<file path="src/rtl/ad9910_cmd_seq_if.sv">
// Command stream between the RTMQ core and the AD9910 command sequencer.
// The core drives a command and valid; the sequencer answers with ready.
interface ad9910_cmd_seq_if;
   logic        cmd_vld;
   logic        cmd_rdy;
   logic [2:0]  cmd_typ;
   logic [4:0]  cmd_adr;
   logic [1:0]  cmd_len;
   logic [63:0] cmd_dat;

   modport master (
      output cmd_vld, cmd_typ, cmd_adr, cmd_len, cmd_dat,
      input  cmd_rdy
   );

   modport slave (
      input  cmd_vld, cmd_typ, cmd_adr, cmd_len, cmd_dat,
      output cmd_rdy
   );
endinterface

</file>
<file path="src/rtl/ad9910_cmd_seq.sv">
// AD9910 channel command sequencer: SPI register writes, io_upd/io_rst/m_rst
// pulses, profile selection and programmable waits driven onto the cdds bus.
module ad9910_cmd_seq #(
   parameter int CLK_DIV = 4,
   parameter int T_UPD   = 4,
   parameter int T_MRST  = 16
) (
   input  logic                clk,
   input  logic                rst,
   ad9910_cmd_seq_if.slave     cmd,
   input  logic [3:0]          pbk_ctl,
   output logic [12:0]         cdds,
   output logic                spi_csb,
   output logic                spi_sclk,
   output logic                spi_sdio,
   output logic                busy
);

   typedef enum logic [2:0] {IDLE, SHIFT, HOLD, PULSE, WAIT, GAP} state_t;
   typedef enum logic [1:0] {P_UPD, P_IORST, P_MRST} pulse_t;

   localparam logic [31:0] DIV      = 32'(CLK_DIV);
   localparam logic [31:0] DIV_LAST = 32'(CLK_DIV - 1);
   localparam logic [31:0] BIT_LAST = 32'(2 * CLK_DIV - 1);
   localparam logic [31:0] UPD_LAST = 32'(T_UPD - 1);
   localparam logic [31:0] MRS_LAST = 32'(T_MRST - 1);

   state_t      state_reg, state_next;
   pulse_t      pulse_reg, pulse_next;
   logic [31:0] cnt_reg, cnt_next;
   logic [6:0]  bit_reg, bit_next;
   logic [71:0] shift_reg, shift_next;
   logic [2:0]  prof_reg, prof_next;
   logic [1:0]  pf_reg, pf_next;
   logic        txen_reg, txen_next;
   logic [3:0]  pbk_reg;
   logic        io_upd_reg, io_upd_next;
   logic        io_rst_reg, io_rst_next;
   logic        m_rst_reg, m_rst_next;
   logic        csb_reg, csb_next;
   logic        sclk_reg, sclk_next;
   logic        sdio_reg, sdio_next;

   logic        rdy;
   logic        accept;
   logic [71:0] frame;
   logic [6:0]  frame_last;

   assign rdy         = (state_reg == IDLE) && !rst;
   assign accept      = cmd.cmd_vld && rdy;
   assign cmd.cmd_rdy = rdy;
   assign busy        = ~rdy;

   // Frame is left-justified so the shifter always emits bit 71 first.
   always_comb begin
      frame      = '0;
      frame_last = 7'd15;
      case (cmd.cmd_len)
         2'd0: begin frame = {3'b000, cmd.cmd_adr, cmd.cmd_dat[7:0], 56'd0};  frame_last = 7'd15; end
         2'd1: begin frame = {3'b000, cmd.cmd_adr, cmd.cmd_dat[15:0], 48'd0}; frame_last = 7'd23; end
         2'd2: begin frame = {3'b000, cmd.cmd_adr, cmd.cmd_dat[31:0], 32'd0}; frame_last = 7'd39; end
         default: begin frame = {3'b000, cmd.cmd_adr, cmd.cmd_dat};          frame_last = 7'd71; end
      endcase
   end

   always_comb begin
      state_next = state_reg;
      pulse_next = pulse_reg;
      cnt_next   = cnt_reg;
      bit_next   = bit_reg;
      shift_next = shift_reg;
      prof_next  = prof_reg;
      pf_next    = pf_reg;
      txen_next  = txen_reg;
      unique case (state_reg)
         IDLE: begin
            if (accept) begin
               case (cmd.cmd_typ)
                  3'd0: begin
                     state_next = SHIFT;
                     cnt_next   = BIT_LAST;
                     bit_next   = frame_last;
                     shift_next = frame;
                  end
                  3'd1: begin state_next = PULSE; pulse_next = P_UPD;   cnt_next = UPD_LAST; end
                  3'd2: begin
                     state_next = WAIT;
                     cnt_next   = '0;
                     pf_next    = cmd.cmd_dat[1:0];
                     prof_next  = cmd.cmd_dat[4:2];
                     txen_next  = cmd.cmd_dat[5];
                  end
                  3'd3: begin
                     state_next = PULSE;
                     pulse_next = P_MRST;
                     cnt_next   = MRS_LAST;
                     pf_next    = '0;
                     prof_next  = '0;
                     txen_next  = 1'b0;
                  end
                  3'd4: begin state_next = PULSE; pulse_next = P_IORST; cnt_next = UPD_LAST; end
                  3'd5: begin
                     state_next = WAIT;
                     cnt_next   = (cmd.cmd_dat[31:0] == 32'd0) ? 32'd0 : cmd.cmd_dat[31:0] - 32'd1;
                  end
                  default: begin state_next = WAIT; cnt_next = '0; end
               endcase
            end
         end
         SHIFT: begin
            if (cnt_reg != 32'd0) begin
               cnt_next = cnt_reg - 32'd1;
            end else if (bit_reg == 7'd0) begin
               state_next = HOLD;
               cnt_next   = DIV_LAST;
            end else begin
               bit_next   = bit_reg - 7'd1;
               shift_next = {shift_reg[70:0], 1'b0};
               cnt_next   = BIT_LAST;
            end
         end
         HOLD, PULSE: begin
            if (cnt_reg != 32'd0) begin
               cnt_next = cnt_reg - 32'd1;
            end else begin
               state_next = GAP;
               cnt_next   = DIV_LAST;
            end
         end
         WAIT, GAP: begin
            if (cnt_reg != 32'd0) cnt_next = cnt_reg - 32'd1;
            else                  state_next = IDLE;
         end
         default: state_next = IDLE;
      endcase

      // Pin values are decoded from the next state so they can be registered
      // without adding a cycle of latency.
      csb_next    = !(state_next == SHIFT || state_next == HOLD);
      sclk_next   = (state_next == SHIFT) && (cnt_next < DIV);
      sdio_next   = (state_next == SHIFT) && shift_next[71];
      io_upd_next = (state_next == PULSE) && (pulse_next == P_UPD);
      io_rst_next = (state_next == PULSE) && (pulse_next == P_IORST);
      m_rst_next  = (state_next == PULSE) && (pulse_next == P_MRST);
   end

   always_ff @(posedge clk) begin
      if (rst) begin
         state_reg  <= IDLE;
         pulse_reg  <= P_UPD;
         cnt_reg    <= '0;
         bit_reg    <= '0;
         shift_reg  <= '0;
         prof_reg   <= '0;
         pf_reg     <= '0;
         txen_reg   <= 1'b0;
         pbk_reg    <= '0;
         io_upd_reg <= 1'b0;
         io_rst_reg <= 1'b0;
         m_rst_reg  <= 1'b0;
         csb_reg    <= 1'b1;
         sclk_reg   <= 1'b0;
         sdio_reg   <= 1'b0;
      end else begin
         state_reg  <= state_next;
         pulse_reg  <= pulse_next;
         cnt_reg    <= cnt_next;
         bit_reg    <= bit_next;
         shift_reg  <= shift_next;
         prof_reg   <= prof_next;
         pf_reg     <= pf_next;
         txen_reg   <= txen_next;
         pbk_reg    <= pbk_ctl;
         io_upd_reg <= io_upd_next;
         io_rst_reg <= io_rst_next;
         m_rst_reg  <= m_rst_next;
         csb_reg    <= csb_next;
         sclk_reg   <= sclk_next;
         sdio_reg   <= sdio_next;
      end
   end

   assign cdds     = {txen_reg, pbk_reg, io_rst_reg, m_rst_reg, io_upd_reg, prof_reg, pf_reg};
   assign spi_csb  = csb_reg;
   assign spi_sclk = sclk_reg;
   assign spi_sdio = sdio_reg;

endmodule

</file>
<file path="src/flat_wrapper.sv">
// flat-port wrapper written by rule: the top's interface ports become plain ports
module ad9910_cmd_seq_flat 
#(
   parameter int CLK_DIV = 4,
   parameter int T_UPD   = 4,
   parameter int T_MRST  = 16
)
  (clk, rst, pbk_ctl, cdds, spi_csb, spi_sclk, spi_sdio, busy, cmd_cmd_vld, cmd_cmd_typ, cmd_cmd_adr, cmd_cmd_len, cmd_cmd_dat, cmd_cmd_rdy);
  ad9910_cmd_seq_if cmd_i ();
  input  logic clk;
  input  logic rst;
  input  logic [3:0] pbk_ctl;
  output logic [12:0] cdds;
  output logic spi_csb;
  output logic spi_sclk;
  output logic spi_sdio;
  output logic busy;
  input wire logic [$bits(cmd_i.cmd_vld)-1:0] cmd_cmd_vld;
  input wire logic [$bits(cmd_i.cmd_typ)-1:0] cmd_cmd_typ;
  input wire logic [$bits(cmd_i.cmd_adr)-1:0] cmd_cmd_adr;
  input wire logic [$bits(cmd_i.cmd_len)-1:0] cmd_cmd_len;
  input wire logic [$bits(cmd_i.cmd_dat)-1:0] cmd_cmd_dat;
  output wire logic [$bits(cmd_i.cmd_rdy)-1:0] cmd_cmd_rdy;
  assign cmd_i.cmd_vld = cmd_cmd_vld;
  assign cmd_i.cmd_typ = cmd_cmd_typ;
  assign cmd_i.cmd_adr = cmd_cmd_adr;
  assign cmd_i.cmd_len = cmd_cmd_len;
  assign cmd_i.cmd_dat = cmd_cmd_dat;
  assign cmd_cmd_rdy = cmd_i.cmd_rdy;
  ad9910_cmd_seq #(.CLK_DIV(CLK_DIV), .T_UPD(T_UPD), .T_MRST(T_MRST)) u_core (.clk(clk), .rst(rst), .cmd(cmd_i), .pbk_ctl(pbk_ctl), .cdds(cdds), .spi_csb(spi_csb), .spi_sclk(spi_sclk), .spi_sdio(spi_sdio), .busy(busy));
endmodule
</file>
<file path="config.mk">
export PLATFORM = asap7
export DESIGN_NAME = ad9910_cmd_seq_flat
export DESIGN_NICKNAME = d
export VERILOG_FILES = /design/src/rtl/ad9910_cmd_seq_if.sv /design/src/rtl/ad9910_cmd_seq.sv /design/src/flat_wrapper.sv
export SDC_FILE = /design/constraint.sdc
export NUM_CORES = 1
export LEC_CHECK = 0
export ABC_AREA = 1
export BUFFER_PORTS_ARGS = -buffer_cell BUFx2_ASAP7_75t_R
export CORE_UTILIZATION = 50
export CORNER = TC
export DETAILED_ROUTE_END_ITERATION = 12
export PLACE_DENSITY = 0.83
export SYNTH_ARGS = -nofsm -noshare
export SYNTH_HDL_FRONTEND = slang
export SYNTH_SLANG_ARGS = --single-unit
export TNS_END_PERCENT = 10
</file>
<file path="constraint.sdc">
# times in ps, capacitances in fF
create_clock -name clk -period 350 [get_ports clk]
set_input_delay 17.5 -clock clk [delete_from_list [all_inputs] [get_ports clk]]
set_output_delay 17.5 -clock clk [all_outputs]
set_load 10 [all_outputs]
</file>
# Word level (Yosys, flattened, before mapping)
# Cells that the tools add are included.
[totals]
wordCells = 100
regBits = 132
out_inout_bits = 18
[op_classes]
n_lt_le_gt_ge = 1
muxes = 33
addsub = 3
bitwise_logic = 1
n_eq_ne = 21
reduce_logical = 25
[op_table]
columns = ["operator", "count"]
rows = [
  ["2-to-1 mux 72 bit", 4],
  ["one-hot mux 32 bit (4 select lines)", 2],
  ["one-hot mux 64 bit (3 select lines)", 1],
  ["2-to-1 mux 32 bit", 5],
  ["one-hot mux 72 bit (2 select lines)", 1],
  ["subtractor 32 x 1 -> 32 bit (second input constant)", 2],
  ["logical NOT 32 bit", 1],
  ["less-than comparator 32 x 3 -> 1 bit (second input constant)", 1],
  ["nonzero test 32 bit", 1],
  ["2-to-1 mux 7 bit", 4],
  ["one-hot mux 7 bit (3 select lines)", 1],
  ["equality test 3 x 2 -> 1 bit (second input constant)", 6],
  ["2-to-1 mux 3 bit", 6],
  ["one-hot mux 7 bit (2 select lines)", 1],
  ["equality test 3 bit (second input constant)", 4],
  ["one-hot mux 3 bit (2 select lines)", 2],
  ["one-hot mux 3 bit (4 select lines)", 1],
  ["equality test 3 x 1 -> 1 bit (second input constant)", 3],
  ["logical AND 1 bit", 7],
  ["logical NOT 7 bit", 1],
  ["subtractor 7 x 1 -> 7 bit (second input constant)", 1],
  ["logical NOT 3 bit", 2],
  ["!= test 2 bit (second input constant)", 3],
  ["one-hot mux 2 bit (3 select lines)", 1],
  ["other kinds (15)", 23],
]

# Depth between registers and ports, before layout
# Gate-level depths: netlist of the first run.
[logic_depth]
word_depth = 8
mapped_depth = 16

# Least setup slack after synthesis of the first run
# Ideal clock, no wire load.
[synth_timing]
kind = "reg-to-reg"
from = "register u_core.state_reg[2]"
to = "register u_core.sclk_reg (netlist: u_core.spi_sclk)"
path_slack_ps = -29.5
period_less_slack_ps = 379.5
t_arrival_ps = 371.6
stages_incl_launch_ff = 13
path_cell_list = "DFFHQNx1 > NAND2x1 > NOR2x1 > AND2x2 > INVx1 > OR3x1 > OA21x2 > NAND2x1 > NOR2x1 > NAND2x1 > NOR2x1 > NAND2x1 > NOR3x1"
[synth_via]
elab_chain_cells = 7
[synth_lines]
columns = ["item", "line_no", "rtl"]
rows = [
  ["start: declaration", "ad9910_cmd_seq.sv:28", "state_t state_reg, state_next;"],
  ["start signal: assignment", "ad9910_cmd_seq.sv:165", "state_reg <= state_next;"],
  ["logical NOT 3 bit *", "ad9910_cmd_seq.sv:49", "assign rdy = (state_reg == IDLE) && !rst;"],
  ["logical AND 1 bit *", "ad9910_cmd_seq.sv:49", ""],
  ["via cmd_cmd_rdy", "flat_wrapper.sv:23", "output wire logic [$bits(cmd_i.cmd_rdy)-1:0] cmd_cmd_rdy;"],
  ["logical AND 1 bit *", "ad9910_cmd_seq.sv:50", "assign accept = cmd.cmd_vld && rdy;"],
  ["2-to-1 mux 32 bit / 2-to-1 mux 3 bit (equally long branches)", "ad9910_cmd_seq.sv:77", "if (accept) begin"],
  ["one-hot mux 32 bit (4 select lines) / one-hot mux 3 bit (4 select lines) (equally long branches)", "ad9910_cmd_seq.sv:75", "unique case (state_reg)"],
  ["less-than comparator 32 x 3 -> 1 bit / equality test 3 x 1 -> 1 bit (equally long branches)", "ad9910_cmd_seq.sv:140", "sclk_next = (state_next == SHIFT) && (cnt_next < DIV);"],
  ["logical AND 1 bit *", "ad9910_cmd_seq.sv:140", ""],
  ["end signal: assignment", "ad9910_cmd_seq.sv:178", "sclk_reg <= sclk_next;"],
  ["end: declaration", "ad9910_cmd_seq.sv:41", "logic sclk_reg, sclk_next;"],
]
# The timed path passes the listed nets; every way through them passes the cells marked *.
# A chain may end at the register's enable or synchronous reset.

# Final worst setup path of the first run
[layout_timing]
from = "register u_core.state_reg[2]"
to = "register u_core.sclk_reg (netlist: u_core.spi_sclk)"
[layout_via]
elab_chain_cells = 7
[layout_lines]
columns = ["item", "line_no"]
rows = [
  ["logical NOT 3 bit", "ad9910_cmd_seq.sv:49, ad9910_cmd_seq.sv:75"],
  ["logical AND 1 bit", "ad9910_cmd_seq.sv:49"],
  ["logical AND 1 bit", "ad9910_cmd_seq.sv:50"],
  ["2-to-1 mux 32 bit / 2-to-1 mux 3 bit (equally long branches)", "ad9910_cmd_seq.sv:77"],
  ["one-hot mux 32 bit (4 select lines) / one-hot mux 3 bit (4 select lines) (equally long branches)", "ad9910_cmd_seq.sv:75"],
  ["less-than comparator 32 x 3 -> 1 bit / equality test 3 x 1 -> 1 bit (equally long branches)", "ad9910_cmd_seq.sv:140"],
  ["logical AND 1 bit *", "ad9910_cmd_seq.sv:140"],
]
# Every way passes the cells marked *; elsewhere a longest branch is shown, timed or not.

==> run metrics, run 1 <==
Port-buffer cells between 90 and 100; RSZ-0062 raised after global routing yes; critical path capture point type flip-flop; Nets between 1000 and 1500; Cell Area, Placed 145.9 sq um; top cell type's share of synthesized area roughly 30%; Worst-path clk slew about 18 ps; worst reg2reg path depth 16; Root Driver BUFx4; register area 38.49 sq um; failing checks setup timing; CP Launch Type flip-flop; vias in the first global route about 10000; Ys Warns 1; Max FO, Critical Path 8; first-pass GRT wire length around 5 mm; Starting Density roughly 51%; simple logic cell fraction of the synthesized area between 30% and 40%; per-cell routed wire length between 2 and 2.5 um; Setup crit start u_core.state_reg[2]; max reg flops 72; syn nets roughly 1200; Yosys reg bits 132; hold violation total from the final report 0; PwrDens ~17000 nW/um^2; Place WS -14.05 ps; largest net degree at the start of global routing 108; Crit Reg-Reg Endpoint u_core.spi_sclk; Filler Cells Inserted around 1100; final instance area ~160 sq um; min-delay src pbk_ctl[0]; WL M4 between 500 and 600 um; H-tree depth 4; die height ~18 um; routed wire length ~3.3 mm; Static Leak around 160 nW; row cnt around 60; Iteration-0 DRC Markers 243; Final HPWL DP approximately 2.4 mm; Final Max Tran Viols 0; Mapped Cells 1112; most numerous cell in the Yosys netlist INVx1; fin crit share 102.1%; reg2reg start u_core.state_reg[2]; XOR/XNOR Fraction of Synth Area about 2.8%; Max-cap violations 0; die area between 300 and 400 sq um; Max Clk Rate roughly 2800 MHz; register area share after synthesis between 20 and 30%; CORE AREA between 200 and 300 sq um; outcome complete, but fails checks; flop2flop setup slack -7 ps; final worst slack -7.243 ps; final core utilization 63.07%; I/O pins slightly below 100; M3 WL between 1.5 and 2 mm; Placer Congestion between 0.6 and 0.7; DP Cell Count roughly 1400; mapped cell area roughly 130 sq um; DR vias roughly 11000; Worst IR Drop VDD 7.789 mV; Min Clock Period, post-route 357.2 ps; Setup Crit Path Kind reg -> reg; Clock Sinks between 100 and 150; Finished Layout Cells ~1500; compound-cell area share of the yosys netlist 27.80%; Clock Path Buffers 2; Diodes inserted 0; Synth Flop Type DFFHQNx1; M2 wire length 1.082 mm; multi-input logic area around 80 sq um; CTS tree done; largest family of logic cells by synthesized area simple AND/OR/NAND/NOR gates; CP Data Required Time between 400 and 500 ps; GRT Residual Overflow 0; Final ANT Viol Nets 0; Power Total 0.002685 W; share of cells above drive strength 1 40.96%; DRT Pass-1 Iters 4; all-layer global routing usage between 10% and 20%; CTS buffer count 17; top cells by count, synth 155 x INVx1, 132 x DFFHQNx1, 119 x NOR2x1; syn avg cell area 0.1170 sq um; synth unique cells 39; Worst Tran Pin Value ~280 ps; Synth area leader DFFHQNx1; post-synthesis adder-cell area fraction 0%; relative slew slack 11.40%; Die X roughly 18 um; Layout area overhead 24.29%; insertion delay to the later sink of the worst-skew pair 87 ps; DR vias/cell 7.271; Post-synth ARST share 0%; critical path data arrival time ~430 ps; DRC viols 0; Clock Skew 6.486 ps; Hold Crit Class in -> reg; capture point of the worst path u_core.spi_sclk; synth top area cells DFFHQNx1 30%, NOR2x1 8.0%, AND2x2 7.2%; Final setup viols 2
power breakdown:
group	switching (W)	leakage [nW]	internal [W]
combinational	0.000920	121	0.000674
sequential	0.0000301	29.0	0.000533
clock	0.000242	8.66	0.000286
total	0.00119	159	0.00149
worst min-delay path by stage:
| stage | to | slack [ps] | depth (start not counted) |
|---|---|---|---|
| after global routing | u_core.shift_reg[42] | 0.04 | 5 |
| after detailed placement | u_core.pbk_reg[1] | 42 | 2 |
| after global placement | u_core.pbk_reg[1] | 41 | 2 |
| final | u_core.pbk_reg[0] | 0.9 | 5 |
| after floorplan | u_core.pbk_reg[0] | 25 | 1 |
| after CTS | u_core.shift_reg[16] | 0.3 | 4 |
metrics by stage:
stage               TNS, ps  hold slack, ps
finish               -12.41          0.8607
global placement     -9.702           41.27
detailed placement   -18.87           41.54
global route         -99.79         0.03953
floorplan            -484.4           24.53
CTS                  -2.196          0.3334
cell usage in the layout, fill, tap and decap left out, drive strengths merged:
cell type and instances:
OR3 9, OA22 2, INV 165, NOR3 11, AO32 43, DFFHQN 132
XNOR2 1, XOR2 22, NAND3 21, AND2 108, NAND2 107, CKINVDC 8
OAI21 28, AOI21 28, OR2 4, OR4 3, AO21 101, AND4 1
AOI22 4, AO22 42, OAI22 4, AND3 20, NOR2 131, AOI211 4
AO31 1, OA21 52, AOI221 5, OA211 12, BUF 319, AO221 1
metal layers:
layer	global-route usage, %	share of wire (%)
M2	27.14	33
M3	24.86	49
M4	3.936	16
M5	2.221	2.1
M6	0	0
M7	0	0.030
cells by family (layout without fill, tap and decap cells):
| family | count (synthesis) | in the layout |
|---|---|---|
| and+or+nand+nor | 415 | 415 |
| AOI/OAI and AO/OA | 327 | 327 |
| buffers and inverters | 215 | 492 |
| DFF | 132 | 132 |
| xor gates and xnor gates | 23 | 23 |
timing repair:
item | in CTS | in global routing
setup buffers | 9 | 10
gates cloned | 0 | 1
endpoints found under the setup margin | 4 | 46
pin swaps | 20 | 12
hold buffers | 63 | 17
endpoints found under the hold margin | 65 | 17
gates resized for setup | 7 | 12
worst max-delay path: stages (launching register included):
cell and delay [ps]:
DFFHQNx1 63, BUFx3 30, NOR2x2 13, INVx2 10
NAND2x1 13, NOR2x1 20, INVx1 17, OAI21x1 20
BUFx6f 27, NOR2x1 14, AOI211x1 16, NAND2x1 21
NOR2x1 16, NAND2x1 19, NOR2x1 14, NAND2x1 16
NOR3x1 14
final cells by class:
type,count,area share [%]
multi-input cells,765,49.63
well taps,118,2.128
inverters,160,4.455
repair buffers,300,15.37
clock inverters,13,1.984
clock buffers,19,2.624
flip-flops and latches,132,23.81
Power figures use the tool's default switching activity.
==> run 2: changes to the inputs <==
PLACE_DENSITY = 0.8   (was 0.83)
clock period = 397 ps   (was 350 ps; I/O delays follow)
==> run 2 against run 1 <==
  * The flow now finishes without violations
  * Flip-flop and latch count stayed put
  * Clock skew decreased by 0.33 ps
  * Via count down 4.3%
  * Hold slack improved by 1.6 ps
  * Clock power decreased by 15%
  * First-iteration DRC count is 12% higher
  * Routed wire length fell by 5.1%
  * Die area is the same
  * Non-clock buffer count shrank 84
  * Sequential share of layout area grew 1.3 points
  * Total power decreased by 18%
  * Core utilization down 3.3 points
==> run metrics, run 2 (synthesis results as in run 1) <==
outcome complete, no violations; I/O pins between 90 and 100; all-layer global routing usage around an eighth; Clock Sinks about 130; CORE AREA 256.3 sq um; Hold Crit Endpoint u_core.shift_reg[25]; Switching Share roughly 46%; flop2flop setup slack just over 8 ps; final instance area roughly 150 sq um; min-delay src cmd_cmd_dat[25]; Static Leak between 100 and 150 nW; hold violation total from the final report 0; Root Driver BUFx4; reg2reg start u_core.cnt_reg[2]; Hold Slack about 2.4 ps; Filler Cells Inserted 1280; Final Max Tran Viols 0; max reg flops around 70; Die X about 18 um; Hold Crit Class in -> reg; critical path capture point type flip-flop; Min Clock Period, post-route between 300 and 400 ps; Clock Skew ~6.2 ps; first-pass GRT wire length roughly 4.9 mm; Final HPWL DP approximately 2.3 mm; die area 328.7 sq um; Reg power frac between 20% and 30%; worst reg2reg path depth 11; CTS buffer count 17; Cell Area, Placed 140.1 sq um; relative slew slack approximately 11%; Comb pwr share a little under three fifths; Max FO, Critical Path 35; DRT Pass-1 Iters 4; WL M4 ~460 um; commonest non-fill, non-tap cell in the layout BUFx2; CP Data Required Time between 400 and 500 ps; PwrDens between 10000 and 15000 nW/um^2; CTS tree done; Worst-path clk slew 17 ps; uppermost layer routed M6; Diodes inserted 0; Clock Path Buffers 2; fin crit share between 90% and 100%; row cnt 59; Clk pwr share 20.5%; Crit Reg-Reg Endpoint u_core.bit_reg[3]; insertion delay to the later sink of the worst-skew pair 87 ps; Final setup viols 0; H-tree depth 4; Layout area overhead 17.72%; Iteration-0 DRC Markers 272; die height between 15 and 20 um; M2 wire length approximately 1.1 mm; share of cells above drive strength 1 36.86%; Nets between 1000 and 1500; most frequent cells in the layout 161 x BUFx2, 154 x INVx1, 132 x DFFHQNx1; critical path data arrival time roughly 470 ps; CP Launch Type flip-flop; Max Clk Rate 2571 MHz; DRC viols 0; sw power ~0.001 W; M3 WL 1.544 mm; DR vias ~10000; Starting Density 50.75%; Setup Crit Path Kind reg -> reg; RSZ-0062 raised after global routing no; vias in the first global route roughly 9600; Final ANT Viol Nets 0; per-cell routed wire length approximately 2.2 um; DR vias/cell between 7 and 8; Worst IR Drop VDD 8.536 mV; Max-cap violations 0; Worst Tran Pin Value around 280 ps; Placer Congestion approximately 0.60; Setup crit start u_core.cnt_reg[2]; Hold Crit Depth 4; Int Pwr between 0.001 and 0.0015 W; largest net degree at the start of global routing ~110; routed wire length roughly 3.1 mm; GRT Residual Overflow 0; Port-buffer cells just under 100
==> run 2: cell count changes in the layout (fill, tap and decap cells not counted), sizes merged <==
cell	delta
BUF	-83
INV	+1
CKINVDC	-2
==> run 2: worst max-delay path, stage by stage, from the launching register on <==
cell and delay (ps):
DFFHQNx1 64, NAND2x1 27, NOR2x2 26, NAND2x2 21, NOR2x2 19, AND2x4 32
AND3x4 41, NOR2x2 20, BUFx10 33, INVx3 20, OA211x2 39, OA21x2 24
==> run 2: metal layers <==
metal | global-route usage (%) | vias to the layer above
M5 | 1.824 | 2
M6 | 0 | 0
M4 | 4.176 | 66
M3 | 23.63 | 799
M7 | 0 | -
M2 | 27.14 | 5568
M1 | - | 4055
==> run 2: stage by stage <==
stage / setup TNS, ps / utilization, % / worst slack, ps / cells / power [W]
after floorplan: 0 / - / 17.49 / 1112 / 0.001506
after detailed placement: -50.48 / 54.65 / -19.10 / 1313 / 0.001673
after global routing: 0 / 59.74 / 0.3889 / 1423 / 0.002251
after global placement: -12.29 / 54.65 / -12.29 / 1313 / 0.001661
final: 0 / 59.74 / 8.102 / 1423 / 0.002192
after CTS: 0 / 59.23 / 1.581 / 1409 / 0.002137
==> run 2: worst max path at each step <==
stage,end,cells after the start,slack (ps)
after CTS,u_core.spi_sclk,14,2
final,u_core.bit_reg[3],11,8
after detailed placement,u_core.bit_reg[3],12,-19
after floorplan,u_core.spi_sclk,12,17
after global routing,u_core.bit_reg[3],12,0.4
after global placement,u_core.bit_reg[3],12,-12
==> run 2: repair_timing <==
action | in CTS | in global routing
hold buffers | 59 | 4
endpoints found under the setup margin | 14 | 27
pin swaps | 3 | 5
gates resized for setup | 1 | 4
hold endpoints to repair | 47 | 4
setup buffers | 5 | 10
gates cloned | 0 | 0
==> run 2: layout make-up <==
cell class,instances,area [sq um],area share [%]
tap,118,3.441,2.247
inverter,160,7.130,4.656
timing repair buffer,216,17.01,11.11
multi-input combinational,765,80.12,52.32
clock buffer,20,4.214,2.752
sequential,132,38.49,25.14
clock inverter,12,2.726,1.780
==> run 2: power groups by stage <==
stage               Clock, W  Sequential (W)  Combinational, W
floorplan                  0        0.000522          0.000984
global placement           0        0.000519           0.00114
detailed placement         0        0.000519           0.00115
CTS                 0.000449        0.000504           0.00118
global route        0.000463        0.000505           0.00128
finish              0.000450        0.000503           0.00124
